## src/rtl/tetris_pkg.sv

```systemverilog
// tetris_pkg
// Shared types and board constants for the falling-piece control logic.
//   move_e     : which single-step move a button event requests
//   mv_state_e : move controller handshake state
//   BOARD_*    : playfield geometry feeding the default coordinate bounds
package tetris_pkg;

  localparam int BOARD_W     = 10;
  localparam int BOARD_H     = 20;
  localparam int BOARD_X_MIN = 0;
  localparam int BOARD_X_MAX = BOARD_W - 1;
  localparam int BOARD_Y_MAX = BOARD_H - 1;

  typedef enum logic [2:0] {
    MV_NONE,
    MV_LEFT,
    MV_RIGHT,
    MV_DOWN,
    MV_ROT
  } move_e;

  typedef enum logic {
    MV_IDLE,
    MV_REQ
  } mv_state_e;

endpackage

```

## src/rtl/piece_move_ctrl_if.sv

```systemverilog
// piece_move_ctrl_if
// Candidate handshake between the move controller and the collision checker.
//   cand_x/cand_y/cand_rot : proposed piece state (controller -> checker)
//   cand_valid             : a candidate is pending (controller -> checker)
//   cand_ready             : checker takes the candidate this cycle (checker -> controller)
//   cand_ok                : checker verdict, meaningful only with cand_valid && cand_ready
// Modports: master = move controller, slave = collision checker.
interface piece_move_ctrl_if #(
  parameter int X_W   = 5,
  parameter int Y_W   = 5,
  parameter int ROT_N = 4
);
  localparam int ROT_W = $clog2(ROT_N);

  logic [X_W-1:0]   cand_x;
  logic [Y_W-1:0]   cand_y;
  logic [ROT_W-1:0] cand_rot;
  logic             cand_valid;
  logic             cand_ready;
  logic             cand_ok;

  modport master (
    output cand_x, cand_y, cand_rot, cand_valid,
    input  cand_ready, cand_ok
  );

  modport slave (
    input  cand_x, cand_y, cand_rot, cand_valid,
    output cand_ready, cand_ok
  );

endinterface

```

## src/rtl/piece_move_ctrl_btn_repeat.sv

```systemverilog
// btn_repeat
// Turns one level button into registered one-cycle move events.
// Optional feature macro: AUTO_REPEAT_EN (adds hold-to-repeat).
//   clk, rst_n : clock, asynchronous active-low reset
//   btn        : level button, already synchronous to clk
//   clr        : abandon any hold; the button must be released before it fires again
//   evt        : one-cycle event, registered on the edge that saw the press/repeat
module btn_repeat #(
  parameter int DAS_DELAY = 16,
  parameter int DAS_RATE  = 4
) (
  input  logic clk,
  input  logic rst_n,
  input  logic btn,
  input  logic clr,
  output logic evt
);

  if (DAS_DELAY < 2 || DAS_RATE < 1) begin : g_bad_cfg
    $error("btn_repeat: DAS_DELAY must be >= 2 and DAS_RATE >= 1");
  end

  logic btn_prev_q;
  logic evt_q;

`ifdef AUTO_REPEAT_EN
  localparam int CNT_MAX = (DAS_DELAY > DAS_RATE) ? DAS_DELAY : DAS_RATE;
  localparam int CNT_W   = $clog2(CNT_MAX + 1);

  // Down-counter: loaded with DAS_DELAY-1 on the press edge, so it reaches 0
  // exactly DAS_DELAY edges after the press; each repeat reloads DAS_RATE-1.
  // armed_q stops a button still held across a clr from repeating.
  logic [CNT_W-1:0] cnt_q;
  logic             armed_q;

  always_ff @(posedge clk or negedge rst_n) begin
    if (!rst_n) begin
      btn_prev_q <= 1'b0;
      evt_q      <= 1'b0;
      cnt_q      <= '0;
      armed_q    <= 1'b0;
    end else if (clr) begin
      btn_prev_q <= btn;
      evt_q      <= 1'b0;
      cnt_q      <= '0;
      armed_q    <= 1'b0;
    end else begin
      btn_prev_q <= btn;
      evt_q      <= 1'b0;
      if (!btn) begin
        cnt_q   <= '0;
        armed_q <= 1'b0;
      end else if (!btn_prev_q) begin
        evt_q   <= 1'b1;
        cnt_q   <= CNT_W'(DAS_DELAY - 1);
        armed_q <= 1'b1;
      end else if (armed_q) begin
        if (cnt_q == '0) begin
          evt_q <= 1'b1;
          cnt_q <= CNT_W'(DAS_RATE - 1);
        end else begin
          cnt_q <= cnt_q - CNT_W'(1);
        end
      end
    end
  end
`else
  // Rising-edge detect only; clr copies the live level so a held button
  // produces no edge until it is released and pressed again.
  always_ff @(posedge clk or negedge rst_n) begin
    if (!rst_n) begin
      btn_prev_q <= 1'b0;
      evt_q      <= 1'b0;
    end else if (clr) begin
      btn_prev_q <= btn;
      evt_q      <= 1'b0;
    end else begin
      btn_prev_q <= btn;
      evt_q      <= btn & ~btn_prev_q;
    end
  end
`endif

  assign evt = evt_q;

endmodule

```

## src/rtl/piece_move_ctrl.sv

```systemverilog
// piece_move_ctrl
// Move controller for the falling piece: button events become single-step
// move/rotate candidates, offered to the collision checker over a
// valid/ready handshake, and committed only when the checker approves.
// Optional feature macro: AUTO_REPEAT_EN (hold-to-repeat in btn_repeat).
//   clk, rst_n                : clock, asynchronous active-low reset
//   btn_left/right/down/rot   : synchronous level buttons
//   load, load_x/y/rot        : spawn pulse and the state it loads
//   pos_x, pos_y, rot         : committed piece state
//   move_rej                  : one-cycle pulse, candidate rejected
//   lock                      : one-cycle pulse, a down move was refused
//   cand_if (master)          : candidate handshake to the collision checker
module piece_move_ctrl
  import tetris_pkg::*;
#(
  parameter int X_W       = 5,
  parameter int Y_W       = 5,
  parameter int ROT_N     = 4,
  parameter int X_MIN     = BOARD_X_MIN,
  parameter int X_MAX     = BOARD_X_MAX,
  parameter int Y_MAX     = BOARD_Y_MAX,
  parameter int X_SPAWN   = 4,
  parameter int Y_SPAWN   = 0,
  parameter int DAS_DELAY = 16,
  parameter int DAS_RATE  = 4,
  localparam int ROT_W    = $clog2(ROT_N)
) (
  input  logic             clk,
  input  logic             rst_n,
  input  logic             btn_left,
  input  logic             btn_right,
  input  logic             btn_down,
  input  logic             btn_rot,
  input  logic             load,
  input  logic [X_W-1:0]   load_x,
  input  logic [Y_W-1:0]   load_y,
  input  logic [ROT_W-1:0] load_rot,
  output logic [X_W-1:0]   pos_x,
  output logic [Y_W-1:0]   pos_y,
  output logic [ROT_W-1:0] rot,
  output logic             move_rej,
  output logic             lock,
  piece_move_ctrl_if.master cand_if
);

  localparam logic [X_W-1:0]   X_MIN_V   = X_W'(X_MIN);
  localparam logic [X_W-1:0]   X_MAX_V   = X_W'(X_MAX);
  localparam logic [Y_W-1:0]   Y_MAX_V   = Y_W'(Y_MAX);
  localparam logic [ROT_W-1:0] ROT_LAST  = ROT_W'(ROT_N - 1);

  logic evt_left, evt_right, evt_down, evt_rot;

  btn_repeat #(.DAS_DELAY(DAS_DELAY), .DAS_RATE(DAS_RATE)) u_rep_left (
    .clk(clk), .rst_n(rst_n), .btn(btn_left),  .clr(load), .evt(evt_left)
  );
  btn_repeat #(.DAS_DELAY(DAS_DELAY), .DAS_RATE(DAS_RATE)) u_rep_right (
    .clk(clk), .rst_n(rst_n), .btn(btn_right), .clr(load), .evt(evt_right)
  );
  btn_repeat #(.DAS_DELAY(DAS_DELAY), .DAS_RATE(DAS_RATE)) u_rep_down (
    .clk(clk), .rst_n(rst_n), .btn(btn_down),  .clr(load), .evt(evt_down)
  );
  btn_repeat #(.DAS_DELAY(DAS_DELAY), .DAS_RATE(DAS_RATE)) u_rep_rot (
    .clk(clk), .rst_n(rst_n), .btn(btn_rot),   .clr(load), .evt(evt_rot)
  );

  mv_state_e        state_q, state_d;
  move_e            mv_q, mv_d, mv_evt;
  logic [X_W-1:0]   pos_x_q, pos_x_d, cand_x_q, cand_x_d;
  logic [Y_W-1:0]   pos_y_q, pos_y_d, cand_y_q, cand_y_d;
  logic [ROT_W-1:0] rot_q, rot_d, cand_rot_q, cand_rot_d;
  logic             move_rej_q, move_rej_d, lock_q, lock_d;

  // Fixed priority left > right > down > rot; losers are simply dropped.
  always_comb begin
    mv_evt = MV_NONE;
    if (evt_left)       mv_evt = MV_LEFT;
    else if (evt_right) mv_evt = MV_RIGHT;
    else if (evt_down)  mv_evt = MV_DOWN;
    else if (evt_rot)   mv_evt = MV_ROT;
  end

  always_ff @(posedge clk or negedge rst_n) begin
    if (!rst_n) begin
      state_q    <= MV_IDLE;
      mv_q       <= MV_NONE;
      pos_x_q    <= X_W'(X_SPAWN);
      pos_y_q    <= Y_W'(Y_SPAWN);
      rot_q      <= '0;
      cand_x_q   <= '0;
      cand_y_q   <= '0;
      cand_rot_q <= '0;
      move_rej_q <= 1'b0;
      lock_q     <= 1'b0;
    end else begin
      state_q    <= state_d;
      mv_q       <= mv_d;
      pos_x_q    <= pos_x_d;
      pos_y_q    <= pos_y_d;
      rot_q      <= rot_d;
      cand_x_q   <= cand_x_d;
      cand_y_q   <= cand_y_d;
      cand_rot_q <= cand_rot_d;
      move_rej_q <= move_rej_d;
      lock_q     <= lock_d;
    end
  end

  // Bounds are checked on the committed position before the +/-1, so the
  // candidate arithmetic can never wrap. load overrides everything and
  // silently abandons a pending candidate.
  always_comb begin
    state_d    = state_q;
    mv_d       = mv_q;
    pos_x_d    = pos_x_q;
    pos_y_d    = pos_y_q;
    rot_d      = rot_q;
    cand_x_d   = cand_x_q;
    cand_y_d   = cand_y_q;
    cand_rot_d = cand_rot_q;
    move_rej_d = 1'b0;
    lock_d     = 1'b0;

    if (load) begin
      pos_x_d = load_x;
      pos_y_d = load_y;
      rot_d   = load_rot;
      state_d = MV_IDLE;
    end else begin
      unique case (state_q)
        MV_IDLE: begin
          case (mv_evt)
            MV_LEFT: begin
              if (pos_x_q > X_MIN_V) begin
                cand_x_d   = pos_x_q - X_W'(1);
                cand_y_d   = pos_y_q;
                cand_rot_d = rot_q;
                mv_d       = MV_LEFT;
                state_d    = MV_REQ;
              end
            end
            MV_RIGHT: begin
              if (pos_x_q < X_MAX_V) begin
                cand_x_d   = pos_x_q + X_W'(1);
                cand_y_d   = pos_y_q;
                cand_rot_d = rot_q;
                mv_d       = MV_RIGHT;
                state_d    = MV_REQ;
              end
            end
            MV_DOWN: begin
              if (pos_y_q < Y_MAX_V) begin
                cand_x_d   = pos_x_q;
                cand_y_d   = pos_y_q + Y_W'(1);
                cand_rot_d = rot_q;
                mv_d       = MV_DOWN;
                state_d    = MV_REQ;
              end else begin
                // Already on the floor: the piece lands without asking the checker.
                lock_d = 1'b1;
              end
            end
            MV_ROT: begin
              cand_x_d   = pos_x_q;
              cand_y_d   = pos_y_q;
              cand_rot_d = (rot_q == ROT_LAST) ? '0 : rot_q + ROT_W'(1);
              mv_d       = MV_ROT;
              state_d    = MV_REQ;
            end
            default: ;
          endcase
        end
        MV_REQ: begin
          if (cand_if.cand_ready) begin
            if (cand_if.cand_ok) begin
              pos_x_d = cand_x_q;
              pos_y_d = cand_y_q;
              rot_d   = cand_rot_q;
            end else begin
              move_rej_d = 1'b1;
              lock_d     = (mv_q == MV_DOWN);
            end
            state_d = MV_IDLE;
          end
        end
        default: state_d = MV_IDLE;
      endcase
    end
  end

  assign pos_x               = pos_x_q;
  assign pos_y               = pos_y_q;
  assign rot                 = rot_q;
  assign move_rej            = move_rej_q;
  assign lock                = lock_q;
  assign cand_if.cand_x      = cand_x_q;
  assign cand_if.cand_y      = cand_y_q;
  assign cand_if.cand_rot    = cand_rot_q;
  assign cand_if.cand_valid  = (state_q == MV_REQ);

endmodule
```

## src/flat_wrapper.sv

```systemverilog
// flat-port wrapper written by rule: the top's interface ports become plain ports
module piece_move_ctrl_flat import tetris_pkg::*;
#(
  parameter int X_W       = 5,
  parameter int Y_W       = 5,
  parameter int ROT_N     = 4,
  parameter int X_MIN     = BOARD_X_MIN,
  parameter int X_MAX     = BOARD_X_MAX,
  parameter int Y_MAX     = BOARD_Y_MAX,
  parameter int X_SPAWN   = 4,
  parameter int Y_SPAWN   = 0,
  parameter int DAS_DELAY = 16,
  parameter int DAS_RATE  = 4,
  localparam int ROT_W    = $clog2(ROT_N)
)
  (clk, rst_n, btn_left, btn_right, btn_down, btn_rot, load, load_x, load_y, load_rot, pos_x, pos_y, rot, move_rej, lock, cand_if_cand_x, cand_if_cand_y, cand_if_cand_rot, cand_if_cand_valid, cand_if_cand_ready, cand_if_cand_ok);
  piece_move_ctrl_if #(.X_W(X_W), .Y_W(Y_W), .ROT_N(ROT_N)) cand_if_i ();
  input  logic clk;
  input  logic rst_n;
  input  logic btn_left;
  input  logic btn_right;
  input  logic btn_down;
  input  logic btn_rot;
  input  logic load;
  input  logic [X_W-1:0] load_x;
  input  logic [Y_W-1:0] load_y;
  input  logic [ROT_W-1:0] load_rot;
  output logic [X_W-1:0] pos_x;
  output logic [Y_W-1:0] pos_y;
  output logic [ROT_W-1:0] rot;
  output logic move_rej;
  output logic lock;
  output wire logic [$bits(cand_if_i.cand_x)-1:0] cand_if_cand_x;
  output wire logic [$bits(cand_if_i.cand_y)-1:0] cand_if_cand_y;
  output wire logic [$bits(cand_if_i.cand_rot)-1:0] cand_if_cand_rot;
  output wire logic [$bits(cand_if_i.cand_valid)-1:0] cand_if_cand_valid;
  input wire logic [$bits(cand_if_i.cand_ready)-1:0] cand_if_cand_ready;
  input wire logic [$bits(cand_if_i.cand_ok)-1:0] cand_if_cand_ok;
  assign cand_if_cand_x = cand_if_i.cand_x;
  assign cand_if_cand_y = cand_if_i.cand_y;
  assign cand_if_cand_rot = cand_if_i.cand_rot;
  assign cand_if_cand_valid = cand_if_i.cand_valid;
  assign cand_if_i.cand_ready = cand_if_cand_ready;
  assign cand_if_i.cand_ok = cand_if_cand_ok;
  piece_move_ctrl #(.X_W(X_W), .Y_W(Y_W), .ROT_N(ROT_N), .X_MIN(X_MIN), .X_MAX(X_MAX), .Y_MAX(Y_MAX), .X_SPAWN(X_SPAWN), .Y_SPAWN(Y_SPAWN), .DAS_DELAY(DAS_DELAY), .DAS_RATE(DAS_RATE)) u_core (.clk(clk), .rst_n(rst_n), .btn_left(btn_left), .btn_right(btn_right), .btn_down(btn_down), .btn_rot(btn_rot), .load(load), .load_x(load_x), .load_y(load_y), .load_rot(load_rot), .pos_x(pos_x), .pos_y(pos_y), .rot(rot), .move_rej(move_rej), .lock(lock), .cand_if(cand_if_i));
endmodule
```

## config.mk

```make
export PLATFORM = ihp-sg13g2
export DESIGN_NAME = piece_move_ctrl_flat
export DESIGN_NICKNAME = d
export VERILOG_FILES = /design/src/rtl/tetris_pkg.sv /design/src/rtl/piece_move_ctrl_if.sv /design/src/rtl/piece_move_ctrl_btn_repeat.sv /design/src/rtl/piece_move_ctrl.sv /design/src/flat_wrapper.sv
export SDC_FILE = /design/constraint.sdc
export NUM_CORES = 1
export LEC_CHECK = 0
export ABC_AREA = 1
export BUFFER_PORTS_ARGS = -buffer_cell sg13g2_buf_2
export CORE_MARGIN = 20
export CORE_UTILIZATION = 55
export DETAILED_ROUTE_END_ITERATION = 16
export PLACE_DENSITY_LB_ADDON = 0.15
export SLEW_MARGIN = 20
export SYNTH_ARGS = -nofsm -noshare
export SYNTH_HDL_FRONTEND = slang
export SYNTH_SLANG_ARGS = --single-unit
```

## constraint.sdc

```tcl
create_clock -name clk -period 2 [get_ports clk]
set_input_delay 0.1 -clock clk [delete_from_list [all_inputs] [get_ports clk]]
set_output_delay 0.1 -clock clk [all_outputs]
set_load 0.01 [all_outputs]
```

# After elaboration in Yosys (flattened, before gate mapping)
# Index checks and enable logic that the tools add are counted.
# W data, S select, Z words.
dict set report classes {
  add_sub_neg 4
  order_cmp 3
  eq_ne 9
  mux 54
  bitwise 10
  n_reduce_logical 6
}
# operator n
set op_table {}
lappend op_table {{$mux W5} 14}
lappend op_table {{$pmux W5 S4} 2}
lappend op_table {{$mux W3} 7}
lappend op_table {{$mux W1} 18}
lappend op_table {{$mux W2} 8}
lappend op_table {{$pmux W3 S4} 1}
lappend op_table {{$add A5 B1 Y5 const B} 2}
lappend op_table {{$eq A3 B2 Y1 const B} 3}
lappend op_table {{$pmux W2 S4} 1}
lappend op_table {{$ne A2 B1 Y1 const B} 3}
lappend op_table {{$not A1 Y1} 6}
lappend op_table {{$reduce_and A6 Y1} 1}
lappend op_table {{$reduce_bool A2 Y1} 3}
lappend op_table {{$gt A5 B1 Y1 const B} 1}
lappend op_table {{$lt A5 B4 Y1 const B} 1}
lappend op_table {{$lt A5 B5 Y1 const B} 1}
lappend op_table {{$sub A5 B1 Y5 const B} 1}
lappend op_table {{$and A1 B1 Y1} 4}
lappend op_table {{$pmux W1 S2} 2}
lappend op_table {{$pmux W1 S4} 1}
lappend op_table {{$reduce_bool A4 Y1} 1}
lappend op_table {{$eq A3 B1 Y1 const B} 1}
lappend op_table {{$eq A3 B3 Y1 const B} 1}
lappend op_table {{$reduce_and A3 Y1} 1}
lappend op_table {{2 further kinds} 2}
dict set report word_totals {
  register_bits 38
}

# Logic depth before layout (Yosys ltp)
# Gate-level depths: netlist of the first run.
dict set report depth {
  ltp_word 8
  ltp_mapped 10
}

# By module
# From an unflattened synthesis of the first run, not the netlist that was laid out.
dict set report hier_totals {
  hier_cells 240
  hier_area_um2 3637.9
}
# mod instances cells_each area_per_inst_um2 seq_area_each_um2
set modules_own_cells {}
lappend modules_own_cells {piece_move_ctrl 1 224 3151.6 1469.7}
lappend modules_own_cells {btn_repeat 4 4 121.6 98.0}

# Worst setup path before layout of the first run
# Ideal clock, no wire load.
dict set report synth_path {
  kind {reg2reg}
  start {reg u_core.pos_x_q[0] (netlist: u_core.pos_x[0])}
  end {reg u_core.mv_q[0]}
  setup_ps 126
  arrival_time_ps 924
  setup_slack_ps 949
  stages_incl_launch_ff 9
  path_buffers 1
  cell_sequence {dfrbpq_1 inv_2 nand4_1 nand3_1 nand2_1 nor2_2 buf_8 nand3_1 o21ai_1}
}
dict set report synth_between {
  elab_chain_len 3
}
# item line
set synth_lines {}
lappend synth_lines {{start, declared} piece_move_ctrl.sv:68} ;# logic [X_W-1:0] pos_x_q, pos_x_d, cand_x_q, cand_x_d;
lappend synth_lines {{start signal, assigned} piece_move_ctrl.sv:86} ;# pos_x_q <= X_W'(X_SPAWN);
lappend synth_lines {{start signal, assigned} piece_move_ctrl.sv:97} ;# pos_x_q <= pos_x_d;
lappend synth_lines {{$lt A5 B4 Y1 / $gt A5 B1 Y1 (equally long branches)} {piece_move_ctrl.sv:142, piece_move_ctrl.sv:133}}
lappend synth_lines {{$ne A2 B1 Y1 (no source line)} -}
lappend synth_lines {{$reduce_and A6 Y1 (no source line) *} -}
lappend synth_lines {{end signal, assigned} piece_move_ctrl.sv:96} ;# mv_q <= mv_d;
lappend synth_lines {{end, declared} piece_move_ctrl.sv:67} ;# move_e mv_q, mv_d, mv_evt;
# Every way passes the cells marked *; elsewhere a longest branch is shown, timed or not.
# A chain may end at the register's enable or synchronous reset.

# Worst setup path after layout of the first run
dict set report layout_path {
  start {reg u_core.pos_x_q[0] (netlist: u_core.pos_x[0])}
  end {reg u_core.cand_y_q[2] (netlist: u_core.cand_if.cand_y[2])}
}
dict set report layout_between {
  elab_chain_len 3
}
# item line
set layout_lines {}
lappend layout_lines {{$lt A5 B4 Y1 / $gt A5 B1 Y1 (equally long branches)} {piece_move_ctrl.sv:142, piece_move_ctrl.sv:133}}
lappend layout_lines {{$ne A2 B1 Y1 (no source line)} -}
lappend layout_lines {{$reduce_and A6 Y1 (no source line) *} -}
lappend layout_lines {{end signal, assigned} piece_move_ctrl.sv:101} ;# cand_y_q <= cand_y_d;
lappend layout_lines {{end, declared} piece_move_ctrl.sv:69} ;# logic [Y_W-1:0] pos_y_q, pos_y_d, cand_y_q, cand_y_d;
# Marks and branches as above.

==> flow_summary.json, run 1 <==
{
  "outcome": "finished clean",
  "critical_path_required_ns": 2.10,
  "synth.net_count": 257,
  "cts-resized-gates": 0,
  "gp_congestion": 0.4936,
  "setup.worst_path.class": "reg2reg",
  "via_density_per_instance": 5.592,
  "grt_pass1_vias": 1774,
  "synth_cells": 236,
  "first_pass_drt_iterations": 4,
  "synth-seq-cells": 38,
  "die-height_um": 120.6,
  "syn_avg_cell_area_sq_um": 15.12,
  "syn_to_final_growth_pct": 18.00,
  "maxCapViolations": 0,
  "pin_count": 48,
  "wire_per_inst_um": 22.21,
  "fanout_violations": 0,
  "num-nets-final": 327,
  "hold_class": "in2reg",
  "fp.coreArea_sq_mm": 0.006060,
  "route.detailed.drc": 0,
  "worst_slack_ns": 0.6712,
  "wl_um": 6796,
  "finalHoldViolations": 0,
  "dieWidth_um": 120.6,
  "initial_utilization": 0.5889,
  "final.setup_skew_ns": 0.006610,
  "place.port_buffers": 47,
  "final.period_utilization": 0.6644,
  "worstSkewPairLatency_ns": 0.23,
  "register_to_register_path_depth": 9,
  "summed_instance_area_of_the_synthesized_netlist_sq_mm": 0.003569,
  "clock.fmax_ghz": 0.7526,
  "drive_gt1_frac": 0.2255,
  "cts_htree_levels": 3,
  "pre_cts_slack_ns": 0.7246,
  "timing.critical_path.fanout_max": 8,
  "clock_path_buffers": 2,
  "clock_tree_from_tritoncts": "built",
  "slew-limit-headroom": 0.8861,
  "finalCriticalPeriod_ns": 1.329,
  "initial_antenna_violation_count": 0,
  "route.antenna.remaining_nets": 0,
  "globalRoute.totalOverflow": 0,
  "worst_setup_hold_path_clk_slew_ns": 0.04,
  "slew_viol_final": 0,
  "synth_sequential_area_ratio": 0.5216,
  "cellLeakagePower_uw": 0.1338,
  "total_routing_resource_utilization_after_global_routing": 0.06953,
  "power.ir.vdd_worst_mv": 4.511,
  "fp-row-count": 20,
  "cts_root_buf": "sg13g2_buf_4",
  "power_density_mw_per_mm2": 500.2,
  "cp.arrival_ns": 1.43,
  "drtIter0Drc": 31,
  "num_tap_cells": 0,
  "setup-tns-final_ns": 0,
  "via_count": 1711,
  "cts_sinks": 38,
  "start_kind": "flip-flop",
  "count_of_distinct_cell_types_in_the_synthesized_netlist": 25,
  "die_area_sq_mm": 0.01453,
  "setup_repair_after_global_routing_missed_its_margin": "false",
  "placement.cell_area_sq_mm": 0.004004,
  "post-dp-hpwl_um": 5443,
  "tightest_slew_ns": 0.2855,
  "crit_path_end_kind": "flip-flop",
  "count_of_antenna_diodes_in_the_layout": 0,
  "grt_pass1_wl_um": 10830,
  "min_path_cells": 2,
  "holdBufCountCts": 4,
  "yosysWarningCount": 1,
  "postCtsSetupBuffers": 0,
  "maximum_number_of_pins_on_one_net_before_global_route_repair": 9,
  "num_cts_buffers": 9,
  "stdcell_area_sq_mm": 0.004211,
  "setup_violations": 0
}
## synthesized netlist by cell type, drive strengths merged
cell,instances,share of area
nand2b,5,0.013
o21ai,35,0.089
a21oi,7,0.019
mux2,2,0.010
a21o,1,0.0036
nor4,2,0.0061
xnor2,6,0.024
nand2,52,0.11
inv,36,0.060
nor2,10,0.023
nor3,8,0.022
nor2b,2,0.0061
nand4,3,0.0092
nand3,19,0.048
buf,8,0.030
dfrbpq,38,0.52
nand3b,2,0.0071
## layout make-up
cell class | count | area [sq um]
sequential | 38 | 1862
fill | 325 | 1849
multi-input combinational | 154 | 1386
timing repair buffer | 67 | 607.8
inverter | 36 | 214.1
clock buffer | 9 | 130.6
clock inverter | 2 | 10.89
## power breakdown
part           internal [uW]  switching (uW)  total (uW)
Clock                    168             170         338
Sequential              1240            79.0        1320
Combinational            203             246         450
Total                   1610             495        2110
## layout by cell type (no fill, tap or decap)
cell type / synthesis / layout
sg13g2_nand3_1: 19 / 19
sg13g2_nor2_2: 3 / 3
sg13g2_nand2_1: 51 / 51
sg13g2_nand2b_1: 5 / 5
sg13g2_nor3_1: 7 / 7
sg13g2_buf_2: 0 / 47
sg13g2_a21oi_1: 6 / 6
sg13g2_buf_4: 0 / 9
sg13g2_nand4_1: 3 / 3
sg13g2_nor3_2: 1 / 1
sg13g2_xnor2_1: 6 / 6
sg13g2_inv_2: 4 / 4
sg13g2_inv_4: 2 / 2
sg13g2_a21oi_2: 1 / 1
sg13g2_dlygate4sd3_1: 0 / 4
sg13g2_dfrbpq_1: 38 / 38
sg13g2_o21ai_1: 35 / 35
sg13g2_nand3b_1: 2 / 2
sg13g2_nor4_1: 2 / 2
sg13g2_nor2b_1: 1 / 1
sg13g2_nor2_1: 7 / 7
sg13g2_nor2b_2: 1 / 1
sg13g2_a21o_1: 1 / 1
sg13g2_nand2_2: 1 / 1
sg13g2_buf_1: 5 / 16
sg13g2_mux2_1: 2 / 2
sg13g2_inv_1: 30 / 32
## path summary, 6_finish.rpt
path / to / startpoint / slack [ns]
worst max-delay path: u_core.cand_if.cand_y[2] / u_core.pos_x[0] / 0.67
worst min-delay path: u_core.move_rej / cand_if_cand_ok / 0.03
worst max register to register: u_core.cand_if.cand_y[2] / u_core.pos_x[0] / 0.67
worst min register to register: u_core.u_rep_right.evt / u_core.u_rep_right.btn_prev_q / 0.23
max in group asynchronous: u_core.u_rep_rot.evt / rst_n / 1.33
min in group asynchronous: u_core.cand_if.cand_valid / rst_n / 0.12
## layer usage
layer   routed length (um)  track usage
Metal2                3478       0.1707
Metal3                3234       0.1143
Metal4                  84            0
Metal5                   0            0
## cells by family after synthesis
group / share of synthesized area
muxes: 0.01017
AOI/OAI and AO/OA: 0.1118
and+or+nand+nor: 0.2420
xor gates and xnor gates: 0.02440
buffers and inverters: 0.08998
DFF: 0.5216
## flip-flops by register name, indices dropped and copies added (netlist names)
signal / cells
u_core.pos_y: 5
u_core.pos_x: 5
u_core.u_rep_down.evt: 1
u_core.u_rep_rot.btn_prev_q: 1
u_core.u_rep_right.btn_prev_q: 1
u_core.cand_if.cand_rot: 2
u_core.rot: 2
u_core.cand_if.cand_y: 5
u_core.move_rej: 1
u_core.u_rep_down.btn_prev_q: 1
u_core.cand_if.cand_x: 5
u_core.lock: 1
u_core.mv_q: 3
u_core.u_rep_right.evt: 1
u_core.cand_if.cand_valid: 1
u_core.u_rep_rot.evt: 1
u_core.u_rep_left.btn_prev_q: 1
u_core.u_rep_left.evt: 1
## through the flow
stage	power, uW	cells	hold slack [ns]	util
after CTS	2121	306	0.02255	0.6949
after global placement	1773	291	0.1962	0.6608
after global routing	2218	306	0.02239	0.6949
after floorplan	1580	236	0.1322	-
after detailed placement	1778	291	0.1974	0.6608
final	2107	306	0.03210	0.6949
## worst max-delay path, cell delays in order (launching register included)
cell             delay (ns)
sg13g2_dfrbpq_1        0.25
sg13g2_inv_2           0.06
sg13g2_nand4_1         0.17
sg13g2_nand3_1         0.07
sg13g2_nand2_1         0.07
sg13g2_nor2_2          0.07
sg13g2_buf_1           0.16
sg13g2_buf_1           0.18
sg13g2_nand3b_1        0.12
sg13g2_o21ai_1         0.05
Power figures use the tool's default switching activity.
==> run 2: changes to the inputs <==
CORE_UTILIZATION = 49   (was 55)
clock period = 1.2 ns   (was 2 ns; I/O delays follow)
==> run 2 against run 1 <==
  * Final cell count grew 3.6%
  * Critical endpoint is now u_core.cand_if.cand_x[4]
  * Worst hold slack gained 0.011 ns
  * Critical path type unchanged
  * Sequential cell count is the same
  * Worst setup slack lost 0.60 ns
==> flow_summary.json, run 2 (synthesis gave the netlist of run 1 again) <==
{
  "outcome": "finished clean",
  "worstSkewPairLatency_ns": 0.23,
  "clock.fmax_ghz": 0.8894,
  "fp-row-count": 21,
  "final_common_cell": "sg13g2_buf_2",
  "register_to_register_path_depth": 9,
  "layout.cells.non_filler": 317,
  "gp_congestion": 0.5018,
  "timing.rr.start": "u_core.u_rep_right.evt",
  "initial_antenna_violation_count": 0,
  "via_density_per_instance": 5.461,
  "cellLeakagePower_uw": 0.1762,
  "worst_slack_ns": 0.07566,
  "drive_gt1_frac": 0.2492,
  "slew-limit-headroom": 0.9053,
  "num_tap_cells": 0,
  "setup-tns-final_ns": 0,
  "grt_pass1_wl_um": 10790,
  "final_cell_mix": "sg13g2_buf_2, sg13g2_nand2_1, sg13g2_dfrbpq_1",
  "first_pass_drt_iterations": 4,
  "syn_to_final_growth_pct": 21.15,
  "route.detailed.drc": 0,
  "dieWidth_um": 125.3,
  "final.setup_skew_ns": 0.007305,
  "crit_path_end_kind": "flip-flop",
  "num_cts_buffers": 9,
  "whs_endpoint": "u_core.move_rej",
  "setup_violations": 0,
  "finalHoldViolations": 0,
  "route.antenna.remaining_nets": 0,
  "hold_class": "in2reg",
  "critical_path_required_ns": 1.30,
  "grt_pass1_vias": 1832,
  "tightest_slew_ns": 0.2375,
  "cts_htree_levels": 3,
  "slew_viol_final": 0,
  "wire_per_inst_um": 21.30,
  "die_area_sq_mm": 0.01571,
  "post-dp-hpwl_um": 5376,
  "power.ir.vdd_worst_mv": 7.541,
  "finalCriticalPeriod_ns": 1.124,
  "regToRegEndpoint": "u_core.cand_if.cand_x[4]",
  "power_density_mw_per_mm2": 811.2,
  "count_of_antenna_diodes_in_the_layout": 0,
  "worst_setup_hold_path_clk_slew_ns": 0.04,
  "metal2_layer_wirelength_in_the_final_routing_um": 3522,
  "maxCapViolations": 0,
  "cts_root_buf": "sg13g2_buf_4",
  "finalHoldWorstSlack_ns": 0.04293,
  "wl_metal3_um": 3166,
  "r2r_setup_slack_ns": 0.08,
  "hold_path_startpoint": "cand_if_cand_ready",
  "place.port_buffers": 47,
  "globalRoute.totalOverflow": 0,
  "clock_path_buffers": 2,
  "timing.critical_path.fanout_max": 6,
  "wl_um": 6753,
  "top_layer_used_by_detailed_routing": "Metal4",
  "drtIter0Drc": 60,
  "detailroute.wirelength.metal4_um": 64,
  "dp_cells": 298,
  "setup.worst_path.class": "reg2reg",
  "initial_utilization": 0.5292,
  "die-height_um": 125.3,
  "start_kind": "flip-flop",
  "via_count": 1731,
  "pin_count": 48,
  "num-nets-final": 338,
  "clock_tree_from_tritoncts": "built",
  "final.period_utilization": 0.9369,
  "fp.coreArea_sq_mm": 0.006744,
  "min_path_cells": 3,
  "num-fill-cells": 352,
  "total_routing_resource_utilization_after_global_routing": 0.06216,
  "pre_cts_slack_ns": 0.07982,
  "fanout_violations": 0,
  "cts_sinks": 38,
  "cp.arrival_ns": 1.23,
  "maximum_number_of_pins_on_one_net_before_global_route_repair": 9
}
==> run 2: cell count changes in the layout (fill, tap and decap cells not counted), sizes merged <==
cell	delta
dlygate4sd3	+1
buf	+10
==> run 2: power by group <==
| group | total [uW] | internal, uW | switching [uW] |
|---|---|---|---|
| logic | 765 | 353 | 412 |
| clock network | 556 | 279 | 276 |
| registers | 2190 | 2070 | 119 |
==> run 2: worst max-delay path by stage <==
stage | slack (ns) | startpoint | endpoint | cells past startpoint
after CTS | 0.06 | u_core.pos_y[3] | u_core.cand_if.cand_x[2] | 8
after global routing | -0.001 | u_core.u_rep_right.evt | u_core.cand_if.cand_x[4] | 9
after global placement | 0.08 | u_core.pos_y[3] | u_core.cand_if.cand_x[2] | 8
after floorplan | 0.15 | u_core.pos_x[0] | u_core.mv_q[0] | 8
final | 0.08 | u_core.u_rep_right.evt | u_core.cand_if.cand_x[4] | 9
after detailed placement | 0.08 | u_core.pos_y[3] | u_core.cand_if.cand_y[3] | 8
==> run 2: routing by layer <==
layer	vias to the layer above	track usage
Metal2	758	0.1467
Metal5	-	0
Metal3	17	0.1067
Metal4	0	0
Metal1	956	-
==> run 2: through the flow <==
stage	area, sq um	util	total power, uW
6_report	4324	0.6411	3508
5_1_grt	4324	0.6411	3692
4_1_cts	4289	0.6360	3535
3_5_place_dp	4066	0.6029	2969
3_3_place_gp	4066	0.6029	2965
2_1_floorplan	3569	-	2633
==> run 2: worst max-delay path, cell delays in order, from the launching register on <==
cell and delay (ns):
sg13g2_dfrbpq_1 0.24, sg13g2_inv_1 0.08, sg13g2_nor2_2 0.14, sg13g2_nor2_1 0.08, sg13g2_a21oi_2 0.11, sg13g2_nand2b_1 0.11, sg13g2_nand2_1 0.06, sg13g2_nand2_1 0.04
sg13g2_nand3_1 0.09, sg13g2_nand2_1 0.05
==> run 2: timing repair <==
action                                  CTS  global route
resized for setup                         0             5
hold endpoints to repair                  9             0
endpoints found under the setup margin    0            11
hold buffers                              5             0
setup buffers                             0             3
==> run 2: cell type report <==
| cell class | instances | area [sq um] | area share |
|---|---|---|---|
| Clock buffer | 9 | 130.6 | 0.03021 |
| Multi-Input combinational cell | 154 | 1386 | 0.3206 |
| Inverter | 36 | 215.9 | 0.04994 |
| Clock inverter | 2 | 10.89 | 0.002518 |
| Sequential cell | 38 | 1863 | 0.4310 |
| Timing Repair Buffer | 78 | 716.7 | 0.1658 |
==> run 3: changes to the inputs <==
GPL_TIMING_DRIVEN = 0   (was not set)
REMOVE_ABC_BUFFERS = 1   (was not set)
==> run 3 against run 2 <==
  * Die area is the same
  * Utilization grew 0.94 points
  * Sequential share of layout area shrank 0.42 points
  * Clock power is essentially flat
  * Global-route usage is essentially flat
  * Critical endpoint is now u_core.rot[1]
  * Largest power group unchanged
==> flow_summary.json, run 3 (synthesis gave the netlist of run 1 again) <==
{
  "power_uw": 3542,
  "count_of_antenna_diodes_in_the_layout": 0,
  "register_to_register_path_depth": 6,
  "min_path_cells": 3,
  "whs_endpoint": "u_core.move_rej",
  "critical-path-slowest-cell": "sg13g2_dfrbpq_1",
  "grt_pass1_wl_um": 10970,
  "setup-tns-final_ns": 0,
  "final_common_cell": "sg13g2_buf_2",
  "top_layer_used_by_detailed_routing": "Metal4",
  "clock_path_buffers": 2,
  "fp.coreArea_sq_mm": 0.006744,
  "hold_path_startpoint": "cand_if_cand_ready",
  "p_comb_frac": 0.220,
  "place.port_buffers": 47,
  "start_kind": "flip-flop",
  "finalCriticalPeriod_ns": 1.115,
  "post-dp-hpwl_um": 5327,
  "globalRoute.totalOverflow": 0,
  "path_delay_family": "buffers and inverters",
  "cts_sinks": 38,
  "num_tap_cells": 0,
  "internal_power_uw": 2721,
  "drive_gt1_frac": 0.2713,
  "num_cts_buffers": 9,
  "setup_repair_after_global_routing_missed_its_margin": "true",
  "max_stage_delay_ns": 0.23,
  "timing.rr.start": "u_core.cand_if.cand_valid",
  "share_seq_of_total_power": 0.624,
  "via_count": 1741,
  "cp.arrival_ns": 1.22,
  "drtIter0Drc": 104,
  "initial_antenna_violation_count": 0,
  "r2r_setup_slack_ns": 0.09,
  "dieWidth_um": 125.3,
  "final_cell_mix": "sg13g2_buf_2, sg13g2_nand2_1, sg13g2_o21ai_1",
  "clock_tree_from_tritoncts": "built",
  "maxCapViolations": 0,
  "finalHoldViolations": 0,
  "gp_congestion": 0.5083,
  "route.antenna.remaining_nets": 0,
  "slew-limit-headroom": 0.9087,
  "grt_pass1_vias": 1809,
  "cellLeakagePower_uw": 0.1684,
  "route.detailed.drc": 0,
  "cts_htree_levels": 3,
  "metal2_layer_wirelength_in_the_final_routing_um": 3591,
  "cts_root_buf": "sg13g2_buf_4",
  "worst_setup_hold_path_clk_slew_ns": 0.04,
  "crit_path_end_kind": "flip-flop",
  "most_prevalent_standard_cell_on_the_critical_path": "sg13g2_buf_1",
  "via_density_per_instance": 5.492,
  "final.setup_skew_ns": 0.003947,
  "regToRegEndpoint": "u_core.rot[1]",
  "cp_bufs_invs": 3,
  "power.ir.vdd_worst_mv": 5.178,
  "timing.critical_path.fanout_max": 8,
  "die-height_um": 125.3,
  "tightest_slew_ns": 0.2288,
  "power.share.switching": 0.2317,
  "finalHoldWorstSlack_ns": 0.03961,
  "setup.worst_path.class": "reg2reg",
  "total_routing_resource_utilization_after_global_routing": 0.06262,
  "final.period_utilization": 0.9288,
  "fanout_violations": 0,
  "slew_viol_final": 0,
  "maximum_number_of_pins_on_one_net_before_global_route_repair": 9,
  "first_pass_drt_iterations": 4,
  "power.share.clock": 0.156,
  "syn_to_final_growth_pct": 22.93,
  "critical_path_required_ns": 1.30,
  "detailroute.wirelength.metal4_um": 58,
  "hold_class": "in2reg",
  "critical_path.cell_chain": "nand2_1 > inv_1 > a21o_1 > buf_1 > buf_1 > mux2_1",
  "net-switching-power_uw": 820.5,
  "clock.fmax_ghz": 0.8972,
  "outcome": "finished clean",
  "wl_metal3_um": 3271,
  "die_area_sq_mm": 0.01571,
  "initial_utilization": 0.5292,
  "worstSkewPairLatency_ns": 0.22,
  "wl_um": 6922,
  "final_core_utilization": 0.6505,
  "num-nets-final": 338,
  "setup_violations": 0,
  "wire_per_inst_um": 21.84,
  "fp-row-count": 21,
  "pin_count": 48,
  "power_density_mw_per_mm2": 807.3
}
==> run 3: cell count changes in the layout (fill, tap and decap cells not counted), moves of 2 or more <==
cell / delta
sg13g2_nand2_2: +3
sg13g2_buf_2: -5
sg13g2_nand2_1: -3
sg13g2_dfrbpq_2: +5
sg13g2_buf_1: +3
sg13g2_buf_8: +2
sg13g2_dfrbpq_1: -5
==> run 3: worst max path at each step <==
stage | depth (start not counted) | slack, ns | end | from
6_report | 6 | 0.09 | u_core.rot[1] | u_core.cand_if.cand_valid
3_5_place_dp | 12 | -0.49 | u_core.cand_if.cand_y[0] | load
5_1_grt | 11 | -0.02 | u_core.cand_if.cand_y[1] | load
2_1_floorplan | 9 | 0.03 | u_core.cand_if.cand_x[3] | u_core.pos_x[0]
3_3_place_gp | 7 | -0.21 | u_core.cand_if.cand_y[0] | load
4_1_cts | 8 | 0.007 | u_core.cand_if.cand_rot[1] | u_core.pos_x[2]
==> run 3: worst min-delay path, cell delays in order <==
cell and delay [ns]:
sg13g2_buf_2 0.06, sg13g2_nand2_1 0.05, sg13g2_nor3_1 0.06
==> run 3: power by group through the flow <==
stage / Sequential [uW] / Clock, uW / Combinational (uW)
floorplan: 2240 / 0 / 371
global placement: 2200 / 0 / 718
detailed placement: 2210 / 0 / 744
CTS: 2200 / 567 / 767
global route: 2230 / 624 / 873
finish: 2210 / 553 / 779
==> run 3: layout make-up <==
| cell class | count | area, sq um |
|---|---|---|
| fillers | 373 | 2357 |
| flip-flops and latches | 38 | 1872 |
| multi-input cells | 154 | 1413 |
| repair buffers | 78 | 740.3 |
| inverters | 36 | 219.5 |
| clock buffers | 9 | 130.6 |
| clock inverters | 2 | 10.89 |
==> run 3: per-stage QoR <==
step                      area, sq um  worst slack (ns)  instances
final                            4387           0.08542        317
after global placement           3888           -0.2123        275
after floorplan                  3462           0.02870        228
after detailed placement         4019           -0.4865        293
after CTS                        4291          0.007032        314
after global routing             4387          -0.02046        317
==> run 3: routing by layer <==
layer	up-vias	track usage
Metal5	-	0
Metal4	0	0
Metal3	18	0.1069
Metal2	764	0.1485
Metal1	959	-
==> run 3: repair_timing <==
item	CTS	global route
setup endpoints to repair	15	12
pin swaps	3	5
resized for setup	5	18
hold endpoints to repair	9	0
hold buffers	5	0
setup buffers	6	3
